`src/rtl/mul_seq_ctrl.sv`:
```
// Sequential shift-and-add multiplier controller. Each CALC cycle does one add
// on an external combinational adder, then shifts the {A,Q} pair right by one.
module mul_seq_ctrl #(
  parameter int WIDTH = 8
) (
  input  logic               clk,
  input  logic               rst,
  input  logic               in_valid,
  output logic               in_ready,
  input  logic [WIDTH-1:0]   in1,
  input  logic [WIDTH-1:0]   in2,
  output logic               out_valid,
  input  logic               out_ready,
  output logic [2*WIDTH-1:0] out,
  output logic               busy,
  output logic [WIDTH-1:0]   add_a,
  output logic [WIDTH-1:0]   add_b,
  output logic               add_czero,
  input  logic [WIDTH-1:0]   add_sum,
  input  logic               add_cout
);

  localparam int CW = $clog2(WIDTH + 1);

  typedef enum logic [1:0] {
    S_IDLE = 2'd0,
    S_CALC = 2'd1,
    S_DONE = 2'd2
  } state_t;

  state_t           state_q;
  logic [WIDTH-1:0] m_q;
  logic [WIDTH-1:0] a_q;
  logic [WIDTH-1:0] q_q;
  logic [CW-1:0]    cnt_q;
  logic             in_ready_q;
  logic             busy_q;
  logic             out_valid_q;

  logic [WIDTH-1:0] a_d;
  logic [WIDTH-1:0] q_d;
  logic [CW-1:0]    cnt_d;

  // Adder is driven only while calculating; carry-out re-enters as the new MSB of A.
  always_comb begin
    add_a = '0;
    add_b = '0;
    if (busy_q) begin
      add_a = a_q;
      add_b = q_q[0] ? m_q : '0;
    end else begin
      add_a = '0;
      add_b = '0;
    end
    {a_d, q_d} = {add_cout, add_sum, q_q[WIDTH-1:1]};
    cnt_d      = cnt_q - CW'(1);
  end

  assign add_czero = 1'b0;
  assign out       = {a_q, q_q};
  assign in_ready  = in_ready_q;
  assign busy      = busy_q;
  assign out_valid = out_valid_q;

  // Control FSM, datapath registers and state-decoded handshake flags.
  always_ff @(posedge clk) begin
    if (rst) begin
      state_q     <= S_IDLE;
      m_q         <= '0;
      a_q         <= '0;
      q_q         <= '0;
      cnt_q       <= '0;
      in_ready_q  <= 1'b1;
      busy_q      <= 1'b0;
      out_valid_q <= 1'b0;
    end else begin
      case (state_q)
        S_IDLE: begin
          if (in_valid) begin
            m_q        <= in1;
            q_q        <= in2;
            a_q        <= '0;
            cnt_q      <= CW'(WIDTH);
            state_q    <= S_CALC;
            in_ready_q <= 1'b0;
            busy_q     <= 1'b1;
          end
        end
        S_CALC: begin
          a_q   <= a_d;
          q_q   <= q_d;
          cnt_q <= cnt_d;
          // Last iteration: the counter still reads 1 during this cycle.
          if (cnt_q == CW'(1)) begin
            state_q     <= S_DONE;
            busy_q      <= 1'b0;
            out_valid_q <= 1'b1;
          end
        end
        S_DONE: begin
          if (out_ready) begin
            state_q     <= S_IDLE;
            out_valid_q <= 1'b0;
            in_ready_q  <= 1'b1;
          end
        end
        default: begin
          state_q     <= S_IDLE;
          in_ready_q  <= 1'b1;
          busy_q      <= 1'b0;
          out_valid_q <= 1'b0;
        end
      endcase
    end
  end

endmodule

```
`config.mk`:
```
export PLATFORM = ihp-sg13g2
export DESIGN_NAME = mul_seq_ctrl
export DESIGN_NICKNAME = d
export VERILOG_FILES = /design/src/rtl/mul_seq_ctrl.sv
export SDC_FILE = /design/constraint.sdc
export NUM_CORES = 1
export LEC_CHECK = 0
export ABC_CLOCK_PERIOD_IN_PS = 1300
export CAP_MARGIN = 15
export CELL_PAD_IN_SITES_DETAIL_PLACEMENT = 1
export CELL_PAD_IN_SITES_GLOBAL_PLACEMENT = 2
export CORE_ASPECT_RATIO = 0.7
export CORE_MARGIN = 20
export CORE_UTILIZATION = 40
export CTS_CLUSTER_SIZE = 6
export DETAILED_ROUTE_END_ITERATION = 7
export DONT_BUFFER_PORTS = 1
export GPL_TIMING_DRIVEN = 0
export PLACE_DENSITY_LB_ADDON = 0.1
export SYNTH_ARGS = -nofsm -noshare
export SYNTH_HDL_FRONTEND = slang
export SYNTH_SLANG_ARGS = --single-unit
```
`constraint.sdc`:
```
create_clock -name clk -period 1.3 [get_ports clk]
set_input_delay 0.13 -clock clk [delete_from_list [all_inputs] [get_ports clk]]
set_output_delay 0.13 -clock clk [all_outputs]
set_load 0.01 [all_outputs]
```
* After elaboration in Yosys (flattened, before gate mapping)
Index checks and enable logic that the tools add are counted.
** Storage, ports and cells
- Bits in registers :: 33
- Output and inout bits :: 36
- Logic and storage cells :: 48
** Cells by class
- Add/sub/neg operators :: 1
- Equality and inequality tests :: 6
- Mux-type cells :: 22
- Bitwise gates (word level) :: 3
- Reduce and logical (&&, ||, !) cells :: 8
** Operators by type and width (count)
- $mux W8 :: 5
- $pmux W8 S2 :: 2
- $reduce_and A3 Y1 :: 4
- $pmux W1 S3 :: 3
- $pmux W4 S2 :: 1
- $mux W1 :: 6
- $mux W2 :: 3
- $ne A2 B2 Y1 const B :: 3
- $pmux W2 S3 :: 1
- $eq A4 B1 Y1 const B :: 1
- $mux W4 :: 1
- $reduce_and A2 Y1 :: 2
- $sub A4 B1 Y4 const B :: 1
- $not A1 Y1 :: 3
- $eq A2 B1 Y1 const B :: 1
- $eq A2 B2 Y1 const B :: 1
- $logic_not A2 Y1 :: 1
- $reduce_bool A2 Y1 :: 1

* Logic depth before layout (Yosys ltp)
Gate-level depths: netlist of run 1.
- Word-level depth :: 3
- Depth in mapped cells :: 6

* Worst setup path before layout of run 1
OpenSTA, ideal clock, no wires.
- Path type :: reg2reg
- Start point :: register state_q[1]
- End point :: register q_q[6]
- Setup time :: 0.122 ns
- Arrival :: 0.710 ns
- Data required time :: 1.178 ns
- Path slack :: 0.469 ns
- Cell stages (with the launch flop) :: 6
- Path through :: dfrbpq_1 nand2b_1 buf_4 mux2_1 nor2_1 nor3_2
** On the way
- Longest elaborated chain between the ends :: 3
- Elaborated cells on any way between the ends :: 6
- Those cells by class :: 2 x eq/ne; 1 x mux; 3 x reduce/logical
** RTL lines
- from (decl) :: line 31 : state_t state_q;
- from (signal assigned) :: line 68 : state_q <= S_IDLE;
- from (signal assigned) :: line 84 : state_q <= S_CALC;
- from (signal assigned) :: line 95 : state_q <= S_DONE;
- $eq A2 B1 Y1 or $logic_not A2 Y1 (tied branches) :: line 77 : case (state_q)
- $reduce_bool A2 Y1 (no source line) or $ne A2 B2 Y1 (tied branches)
- $reduce_and A2 Y1 (no source line)
- to (signal assigned) :: line 81 : q_q <= in2;
- to (signal assigned) :: line 91 : q_q <= q_d;
- to (decl) :: line 34 : logic [WIDTH-1:0] q_q;
Several ways; a longest one is shown, not always the timed one.
A chain may end at the register's enable or synchronous reset.

* Final worst setup path of run 1
- Start point :: register state_q[0]
- End point :: register a_q[5]
** On the way
- Longest elaborated chain between the ends :: 3
- Elaborated cells on any way between the ends :: 6
- Those cells by class :: 2 x eq/ne; 1 x mux; 3 x reduce/logical
** RTL lines
- $eq A2 B1 Y1 or $logic_not A2 Y1 (tied branches) :: line 77
- $reduce_bool A2 Y1 (no source line) or $ne A2 B2 Y1 (tied branches)
- $reduce_and A2 Y1 (no source line)
- to (signal assigned) :: line 70 : a_q <= '0;
- to (signal assigned) :: line 82 : a_q <= '0;
- to (signal assigned) :: line 90 : a_q <= a_d;
- to (decl) :: line 33 : logic [WIDTH-1:0] a_q;
Several ways; a longest one is shown, not always the timed one.

==> results summary, run 1 <==
The flow ran to the end, and the final reports show no timing, DRC or antenna violations. Counting the buffers created by CTS gives 9. The setup slack of the critical path after layout came out at between 70 and 80 ps. For this block, the initial DRC count from the detailed router was 60. The power per standard cell area came out at between 600 and 700 nW/um2. The library cells used most frequently in the layout, excluding fill and tap cells, are sg13g2_dfrbpq_1, sg13g2_tiehi, sg13g2_nand2_1, sg13g2_a21oi_1, sg13g2_and2_1.

The ratio of cells with drive above 1 in the final layout came out at between 10% and 20%. In this run the remaining antenna-violating nets after routing total 0. The worst endpoint required time came out at roughly 1400 ps. Global routing finished with a remaining overflow of 0. The number of antenna violations at the first check in global routing is 0.

The portion of the post-synthesis area used by sequential elements is 54.6%. The die extent in y came out at ~110 um. The depth of the critical timing path with buffers and inverters included came out at 7.

Setup repair after global routing left no endpoint under its margin. The worst setup path is launched from a flip-flop. The dominant cell type by count on the critical path is sg13g2_buf_2. The worst-case headroom to the max-slew limit is approximately 87%. The clock root buffer master is sg13g2_buf_4. The number of global-route vias before repair is 1380. The highest fanout seen on the critical path came out at 8.

The count of distinct cell types in the synthesized netlist is 29. The final layout contains ~260 nets. During placement, the flow inserted port buffers numbering 0. The post-synthesis cell area is just under 3000 um2. The sum of net half-perimeters after detailed placement came out at 5460 um. The post-detailed-route DRC marker count came out at 0. The largest buffer count on any clock path came out at 2. The clock period minus final worst setup slack came out at 1220 ps. The via count of the routed design came out at ~1.3k.

The length of routed Metal4 wiring is ~56 um. The worst-skew pair later-pin latency came out at ~230 ps. On the critical path, the stage with the largest delay is an instance of sg13g2_dfrbpq_1. The critical path goes through nor2b_2, buf_8, buf_2, buf_4, buf_2, a22oi_1, nor2_1. The routability congestion estimate came out at 0.581. The total Metal3 wirelength after detailed routing came out at 3130 um.

The width of the die is 143 um. The mean routed wirelength per cell is just under 30 um. The top-level I/O count is 65. The antenna diode instance count came out at 0.

Across the run, the number of max-cap violations was 0. The critical path in this run is classified as reg -> reg. Derived from the worst setup path, the maximum achievable clock frequency is 0.818 GHz. The number of buffer and inverter instances along the worst setup path came out at 4.

The layout overhead on the synthesized area came out at 21.1%. The number of optimization iterations in the first detailed-route pass is 4. The H-tree was split into 3 levels. The die area is between 15000 and 20000 um2. The instance count along the most critical hold path came out at 2. The routed design has around 6900 um of wire. The average via count per standard cell came out at 5.42. The number of setup violations in the final report came out at 0. Before CTS, the worst setup slack after placement is -63.6 ps.

The final standard cell area without fillers came out at 3580 um2. The standard-cell row count came out at 18. The max-fanout violation count is 0. STA classifies the critical path endpoint as a flip-flop.

The highest layer touched by signal routing is Metal5. The final cycle utilization of the critical path came out at 94.1%. The gate count after technology mapping came out at approximately 170. Clock skew on the completed layout was measured at about 5.2 ps. The longest individual stage delay on the worst path is between 200 and 300 ps.

The register bit count reported by yosys is 33. Entering global routing, the biggest net connects 9 pins. The initial utilization of the core area, before any placement, comes to between 40% and 50%. The fraction of the core area covered by cells at the end of the flow is 51.5%. In the global route stage, overall resource usage came out at under 10%. The number of cells in the design after placement is ~220.

The clock-pin transition on the worst setup and hold timing paths came out at 40 ps. The tightest min-delay check is of the in -> reg type. The arrival time at the worst endpoint came out at roughly 1300 ps. The count of pins over their slew limit was 0. The kind of cell with the highest combined delay along the critical path is buffers and inverters. The count of yosys warnings during synthesis came out at 1.

The first global-routing pass estimated roughly 10000 um of wire. The length in cells of the worst reg-to-reg path came out at 7. The post-synthesis average cell area came out at between 15 and 20 um2.

The core region area is around 7000 um2. Once layout is complete, the cells apart from fillers number between 200 and 250. The instance area after placement is 3260 um2. TritonCTS built the clock tree. The worst supply voltage drop on vdd is around 0.0045 V. The number of tap cells added at floorplan is 0. The analysis attributes to cell leakage a power of ~210 nW. The number of hold violations in the final report came out at 0. The final-layout worst hold slack is about 17 ps. The detailed router put a total of 3740 um of wire on Metal2. The clock sink count is 33. At the pin with the least slew margin, the transition time is 322 ps. The main flop type after synthesis is sg13g2_dfrbpq_1.
[flip-flops by register name (all words and copies together) (netlist names)]
register / count
a_q: 8
m_q: 8
q_q: 8
cnt_q: 4
state_q: 2
busy: 1
in_ready: 1
out_valid: 1
[worst paths after layout]
path,from,to,slack [ps]
worst max register to register,state_q[0],a_q[5],80
worst min-delay path,in2[0],q_q[0],20
worst min register to register,m_q[3],m_q[3],300
worst max-delay path,state_q[0],a_q[5],80
[power breakdown]
part           internal (mW)  switching (mW)
Combinational          0.159           0.182
Sequential              1.50          0.0697
Clock                  0.269           0.258
[logic make-up (layout without fill, tap and decap cells)]
logic type      count (synthesis)  after routing  synth area share (%)
simple gates                   72             72                  20.4
compound gates                 42             42                  15.4
flops                          33             33                  54.6
buf+inv                        22             57                  7.85
other cells                     2             34                 0.491
mux                             2              2                  1.23
[final cells by class]
class | count | area [um2]
clock inverters | 7 | 38.1
inverters | 9 | 49.0
plain buffers | 13 | 183
tie cells | 34 | 247
fillers | 479 | 3370
clock buffers | 9 | 131
multi-input cells | 116 | 1100
flip-flops and latches | 33 | 1620
repair buffers | 19 | 223
[synth_stat cells (2+ instances only)]
library cell	count	share of area [%]
sg13g2_dfrbpq_1	33	55
sg13g2_nand2_1	23	5.6
sg13g2_a22oi_1	9	3.3
sg13g2_o21ai_1	3	0.92
sg13g2_buf_4	3	1.5
sg13g2_inv_1	9	1.7
sg13g2_a221oi_1	9	4.4
sg13g2_nand2b_1	3	0.92
sg13g2_buf_8	4	3.2
sg13g2_mux2_1	2	1.2
sg13g2_and2_1	18	5.5
sg13g2_a21oi_1	19	5.8
sg13g2_or2_1	4	1.2
sg13g2_nor2_1	15	3.7
sg13g2_buf_1	5	1.2
[per-stage QoR]
step           power [mW]  TNS (ps)
5_1_grt              2.54         0
6_report             2.44         0
4_1_cts              2.43         0
3_3_place_gp         1.88         0
2_1_floorplan        1.81         0
3_5_place_dp         1.91      -271
[routing by layer]
layer | track usage [%] | vias to the layer above
Metal2 | 14.6 | 582
Metal3 | 9.88 | 15
Metal1 | - | 702
Metal4 | 0 | 2
Metal5 | 0 | -
[timing repair]
action	in CTS	in global routing
setup buffers	0	0
hold endpoints to repair	0	9
gates resized for setup	1	1
hold buffers	0	9
endpoints found under the setup margin	8	8
No activity file was read; power rests on OpenSTA's default activity.
==> inputs of run 2 (changes only) <==
--- a/config.mk
+++ b/config.mk
@@ -5,7 +5,7 @@
 export SDC_FILE = /design/constraint.sdc
 export NUM_CORES = 1
 export LEC_CHECK = 0
-export ABC_CLOCK_PERIOD_IN_PS = 1300
+export ABC_CLOCK_PERIOD_IN_PS = 1500
 export CAP_MARGIN = 15
 export CELL_PAD_IN_SITES_DETAIL_PLACEMENT = 1
 export CELL_PAD_IN_SITES_GLOBAL_PLACEMENT = 2
==> constraint.sdc (replaced) <==
create_clock -name clk -period 1.5 [get_ports clk]
set_input_delay 0.15 -clock clk [delete_from_list [all_inputs] [get_ports clk]]
set_output_delay 0.15 -clock clk [all_outputs]
set_load 0.01 [all_outputs]
==> run 2 against run 1 <==
Effect of this change: non-clock buffer count down 9; cell area down 4.2%; cell count down 3.8%; via count down 3.7%; sequential cell count unchanged; combinational power down 18%; sequential power down 13%.
==> results summary, run 2 (synthesis gave the netlist of run 1 again) <==
Status: complete, no violations (unchanged). The post-cts sizing count came to 0 (was 1). The number of hold violations in the final report is 0 (unchanged). The number of global-route vias before repair was 1379 (was 1380). The routability congestion estimate is 0.581 (unchanged). The layout overhead on the synthesized area came out at 16.0% (was 21.1%). The worst supply voltage drop on vdd came to 0.00331 V (was 0.00453 V).

The dominant cell type by count on the critical path is sg13g2_buf_1 (was sg13g2_buf_2). The worst-case hold path end point is m_q[4] (was q_q[0]). The cell type of the slowest stage on the worst timing path is sg13g2_dfrbpq_1 (unchanged). The TritonCTS clock tree is built (unchanged).

The die extent in y came to 112 um (unchanged). The length of routed Metal4 wiring is 15 um (was 56 um). The max-fanout violation count is 0 (unchanged). The static power due to leakage is 213 nW (was 205 nW). The pin count of the biggest net entering global routing is 9 (unchanged).

The global-route usage over all layers is 5.99% (about the same). The number of setup violations in the final report is 0 (unchanged). The worst-case headroom to the max-slew limit is 87.5% (was 87.2%). The number of tap cells added at floorplan was 0 (unchanged).

The number of optimization iterations in the first detailed-route pass was 4 (unchanged). The number of hold-repair buffers added at the cts stage was 0 (unchanged). The ratio of cells with drive above 1 in the final layout is 9.52% (was 10.0%).

Largest registers: a_q: 8 flops, m_q: 8 flops, q_q: 8 flops (unchanged). The beginning of the worst register-to-register path is state_q[0] (unchanged). The post-CTS setup repair buffer count came out at 0 (unchanged). The worst endpoint required time is 1600 ps (was 1400 ps). The width of the die came out at 143 um (unchanged).

The final net count came to 255 (was 264). The length in cells of the worst reg-to-reg path is 7 (unchanged). The slack of the worst reg-to-reg path is 120 ps (was 80 ps).

The number of H-tree levels is 3 (unchanged). The clock sink count came out at 33 (unchanged). The number of buffer and inverter instances along the worst setup path came out at 4 (unchanged). The number of nets with antenna violations after routing is 0 (unchanged). The standard-cell row count is 18 (unchanged).

The sum of net half-perimeters after detailed placement was 5460 um (unchanged). The count of pins over their slew limit came out at 0 (unchanged). The source of the worst hold timing path was in1[4] (was in2[0]).

The Metal2 routed wirelength after detailed routing was 3570 um (was 3740 um). The clock root buffer master is sg13g2_buf_4 (unchanged). The top layer reached by signal wires is Metal4 (was Metal5). The via count of the routed design is 1253 (was 1301). The worst-case clock skew is 4.41 ps (was 5.23 ps).

The global-route congestion overflow total is 0 (unchanged). The detailed-route wire length came out at 6680 um (was 6930 um). The post-detailed-route DRC marker count came out at 0 (unchanged). Unrepaired setup endpoints after global routing: false (unchanged).

The highest fanout seen on the critical path came out at 8 (unchanged). The final standard cell area without fillers came out at 3430 um2 (was 3580 um2). Top library cells by usage in the layout, fill and taps aside: sg13g2_dfrbpq_1, sg13g2_tiehi, sg13g2_nand2_1, sg13g2_a21oi_1, sg13g2_and2_1 (unchanged). The power per standard cell area was 610 nW/um2 (was 681 nW/um2). The worst-skew pair later-pin latency came out at 230 ps (about the same). Cells along the critical path: nor2b_2, buf_8, buf_1, buf_4, buf_1, a22oi_1, nor2_1 (was nor2b_2, buf_8, buf_2, buf_4, buf_2, a22oi_1, nor2_1).

The worst hold-check path type is in -> reg (unchanged). The highest attainable clock frequency is 0.727 GHz (was 0.818 GHz). The number of design-rule violations left by the first detailed-router iteration is 58 (was 60). The die area is 16000 um2 (unchanged). The cell class contributing the biggest share of worst-path delay is buffers and inverters (unchanged). The largest buffer count on any clock path came to 2 (unchanged). The effective utilization at floorplan was 42.5% (unchanged). The type of element capturing the critical path is a flip-flop (unchanged). The instance area after placement is 3260 um2 (unchanged). The transition time of the tightest slew-check pin was 314 ps (was 322 ps).

The classification of the worst setup path is reg -> reg (unchanged). The average via count per standard cell is 5.42 (about the same). The number of antenna violations at the first check in global routing is 0 (unchanged). The core region area came out at 6960 um2 (unchanged). The mean routed wirelength per cell is 28.9 um (about the same).

The arrival time at the worst endpoint came out at 1470 ps (was 1320 ps). The startpoint type of the worst setup path was a flip-flop (unchanged). The global-route wire length before repair is 9960 um (unchanged).

The reg-to-reg critical path endpoint was a_q[5] (unchanged). The total Metal3 wirelength after detailed routing is 3090 um (was 3130 um). The clock period minus final worst setup slack came out at 1380 ps (was 1220 ps). The longest individual stage delay on the worst path is 270 ps (about the same). The clock-pin transition on the worst setup and hold timing paths is 40 ps (about the same). The TritonCTS buffer count came to 9 (unchanged). The antenna diode instance count came out at 0 (unchanged). The setup TNS after final layout is 0 ps (unchanged).

The final cycle utilization of the critical path is 91.7% (was 94.1%). The number of buffer cells added on primary ports came to 0 (unchanged). The max-cap check violation count came out at 0 (unchanged). The instance count along the most critical hold path is 2 (unchanged). The top-level I/O count came out at 65 (unchanged).
run 2: cell count changes in the layout (fill, tap and decap cells not counted):
cell                  change
sg13g2_buf_1              +2
sg13g2_dlygate4sd3_1      -9
sg13g2_buf_2              -2
run 2: final cells by class:
type	count	area [um2]
multi-input cells	116	1100
plain buffers	13	183
inverters	9	49.0
repair buffers	10	72.6
clock buffers	9	131
tie cells	34	247
clock inverters	7	38.1
flip-flops and latches	33	1620
fillers	485	3520
run 2: power by group:
part	switching, mW	internal [mW]	total [mW]
Clock	0.218	0.233	0.452
Sequential	0.0596	1.30	1.36
Combinational	0.156	0.123	0.279
run 2: worst max path at each step:
stage / start / end / cells past startpoint
after floorplan: state_q[1] / q_q[6] / 5
after global placement: busy / add_b[7] / 3
after detailed placement: state_q[0] / a_q[5] / 7
after CTS: state_q[0] / a_q[5] / 7
after global routing: state_q[0] / a_q[5] / 7
final: state_q[0] / a_q[5] / 7
run 2: per-layer routing:
| metal | up-vias | GRT usage [%] |
|---|---|---|
| Metal5 | - | 0 |
| Metal4 | 0 | 0 |
| Metal3 | 8 | 9.86 |
| Metal2 | 561 | 14.6 |
| Metal1 | 684 | - |
run 2: per-stage QoR:
stage / util [%] / total power [mW] / std cells / setup WS (ps) / hold WS, ps
after global placement: 45.9 / 1.63 / 205 / 431 / 257
after global routing: 49.3 / 2.19 / 231 / 24.8 / 4.95
after floorplan: - / 1.57 / 205 / 669 / 256
after CTS: 49.3 / 2.11 / 231 / 114 / 23.9
final: 49.3 / 2.09 / 231 / 124 / 31.2
after detailed placement: 46.9 / 1.66 / 215 / 136 / 263
==> inputs of run 3 (changes only) <==
--- a/config.mk
+++ b/config.mk
@@ -16,7 +16,7 @@
 export DETAILED_ROUTE_END_ITERATION = 7
 export DONT_BUFFER_PORTS = 1
 export GPL_TIMING_DRIVEN = 0
-export PLACE_DENSITY_LB_ADDON = 0.1
+export PLACE_DENSITY_LB_ADDON = 0.08
 export SYNTH_ARGS = -nofsm -noshare
 export SYNTH_HDL_FRONTEND = slang
 export SYNTH_SLANG_ARGS = --single-unit
==> run 3 against run 2 <==
Effect of this change: cell count unchanged; largest cell class unchanged; critical endpoint is now out_valid; register-to-register slack improved by 40 ps; power barely moved; highest routed layer unchanged.
==> results summary, run 3 (synthesis gave the netlist of run 1 again) <==
The area taken by flip-flops and latches came out at 1620 um2 (unchanged). The average via count per standard cell came to 5.50 (was 5.42). The static power due to leakage came out at 211 nW (was 213 nW).

The final-layout worst hold slack is 26.0 ps (was 31.2 ps). The worst hold-check path type is in -> reg (unchanged). The max-cap check violation count came out at 0 (unchanged).

The number of optimization iterations in the first detailed-route pass is 4 (unchanged). The number of nets with antenna violations after routing is 0 (unchanged). The number of cells in the design after placement came out at 215 (unchanged). The type of element capturing the critical path is a flip-flop (unchanged). The TritonCTS buffer count is 9 (unchanged). The clock period minus final worst setup slack was 1330 ps (was 1380 ps). The number of cells in the finished layout apart from fillers came out at 231 (unchanged).

The clock sink count is 33 (unchanged). The number of tap cells added at floorplan was 0 (unchanged). The standard-cell row count was 18 (unchanged). The number of hold violations in the final report is 0 (unchanged).

The highest fanout seen on the critical path came to 8 (unchanged). The worst-case clock skew was 2.78 ps (was 4.41 ps). The width of the die is 143 um (unchanged). The worst supply voltage drop on vdd is 0.00297 V (was 0.00331 V). The global-route wire length before repair was 10300 um (was 9960 um). The setup TNS after final layout came out at 0 ps (unchanged).

The arrival time at the worst endpoint came out at 1440 ps (was 1470 ps). The die extent in y is 112 um (unchanged). The classification of the worst setup path is reg -> reg (unchanged). The via count of the routed design is 1271 (was 1253). The core region area came to 6960 um2 (unchanged). The sum of net half-perimeters after detailed placement came to 5500 um (was 5460 um).

The max-fanout violation count came out at 0 (unchanged). The worst-case headroom to the max-slew limit is 87.9% (was 87.5%). Cells along the critical path: nor2b_2, buf_8, buf_1, buf_4, buf_1, a22oi_1, nor2_1 (unchanged). The routability congestion estimate was 0.544 (was 0.581).

The number of global-route vias before repair came out at 1446 (was 1379). The number of hold-repair buffers added at the cts stage is 0 (unchanged). The number of antenna violations at the first check in global routing is 0 (unchanged). The effective utilization at floorplan came out at 42.5% (unchanged). The post-detailed-route DRC marker count came out at 0 (unchanged). The dominant cell type by count on the critical path was sg13g2_buf_1 (unchanged). The antenna diode instance count came to 0 (unchanged). The TritonCTS clock tree is built (unchanged).

The post-CTS setup repair buffer count came out at 0 (unchanged). The number of setup violations in the final report is 0 (unchanged). The layout overhead on the synthesized area is 16.0% (unchanged).

Top library cells by usage in the layout, fill and taps aside: sg13g2_dfrbpq_1, sg13g2_tiehi, sg13g2_nand2_1, sg13g2_a21oi_1, sg13g2_and2_1 (unchanged). The multi-input combinational cell area came out at 1100 um2 (unchanged). The worst-skew pair later-pin latency is 230 ps (about the same). The transition time of the tightest slew-check pin came out at 304 ps (was 314 ps). The number of H-tree levels is 3 (unchanged).

The pin count of the biggest net entering global routing came to 9 (unchanged). The top-level I/O count came out at 65 (unchanged). The clock root buffer master is sg13g2_buf_4 (unchanged).

Status: complete, no violations (unchanged). The count of pins over their slew limit is 0 (unchanged). Unrepaired setup endpoints after global routing: false (unchanged). The cell type of the slowest stage on the worst timing path is sg13g2_dfrbpq_1 (unchanged). The longest individual stage delay on the worst path was 260 ps (was 270 ps).

The mean routed wirelength per cell was 28.7 um (was 28.9 um). The count of fill cells added during filler insertion came out at 494 (was 485). The number of design-rule violations left by the first detailed-router iteration came out at 56 (was 58). The highest attainable clock frequency came to 0.749 GHz (was 0.727 GHz). The power per standard cell area came out at 610 nW/um2 (about the same).

The final net count came out at 255 (unchanged). The worst endpoint required time is 1600 ps (about the same). The die area was 16000 um2 (unchanged). The detailed-route wire length was 6630 um (was 6680 um). The post-cts sizing count is 0 (unchanged). The ratio of cells with drive above 1 in the final layout is 9.52% (unchanged).

The number of buffer cells added on primary ports is 0 (unchanged). The global-route usage over all layers is 6.18% (was 5.99%). The startpoint type of the worst setup path is a flip-flop (unchanged).

The final cycle utilization of the critical path is 89.0% (was 91.7%). Largest registers: a_q: 8 flops, m_q: 8 flops, q_q: 8 flops (unchanged). The clock-pin transition on the worst setup and hold timing paths was 40 ps (about the same).

The largest buffer count on any clock path is 2 (unchanged). The global-route congestion overflow total is 0 (unchanged).
run 3: cell counts in the layout (fill, tap and decap cells not counted):
Identical to the previous run, type by type.
run 3: layout make-up:
cell class,count,share of cell area [%]
flip-flops and latches,33,47.1
inverters,9,1.43
plain buffers,13,5.34
repair buffers,10,2.11
clock buffers,9,3.81
multi-input cells,116,31.9
tie cells,34,7.19
clock inverters,7,1.11
run 3: routing by layer:
layer	up-vias	track usage (%)	wire [um]
Metal1	688	-	-
Metal2	577	15.2	3480
Metal3	6	10.1	3140
Metal4	0	0	15
Metal5	-	0	0
run 3: worst max-delay path, delay by kind of cell, from the launching register on:
family | cells | cell delay [ps]
AOI/OAI and AO/OA | 1 | 120
buffers and inverters | 4 | 610
DFF | 1 | 260
and+or+nand+nor | 2 | 230
run 3: worst paths after layout:
path / startpoint / end / slack (ps) / depth (start not counted)
worst max-delay path: state_q[0] / out_valid / 170 / 7
worst min-delay path: in1[6] / m_q[6] / 30 / 2
worst max register to register: state_q[0] / out_valid / 170 / 7
worst min register to register: m_q[5] / m_q[5] / 300 / 2
run 3: per-stage QoR:
stage / total power, mW / util, % / worst slack (ps) / instance area (um2)
after floorplan: 1.57 / - / 669 / 3190
after global placement: 1.63 / 45.9 / 452 / 3190
after detailed placement: 1.66 / 46.9 / 191 / 3260
after CTS: 2.12 / 49.3 / 176 / 3430
after global routing: 2.20 / 49.3 / 69.4 / 3430
final: 2.09 / 49.3 / 165 / 3430
run 3: where the power goes:
| group | switching [mW] | internal (mW) |
|---|---|---|
| Combinational | 0.152 | 0.123 |
| Sequential | 0.0604 | 1.30 |
| Clock | 0.222 | 0.233 |
| Total | 0.435 | 1.66 |
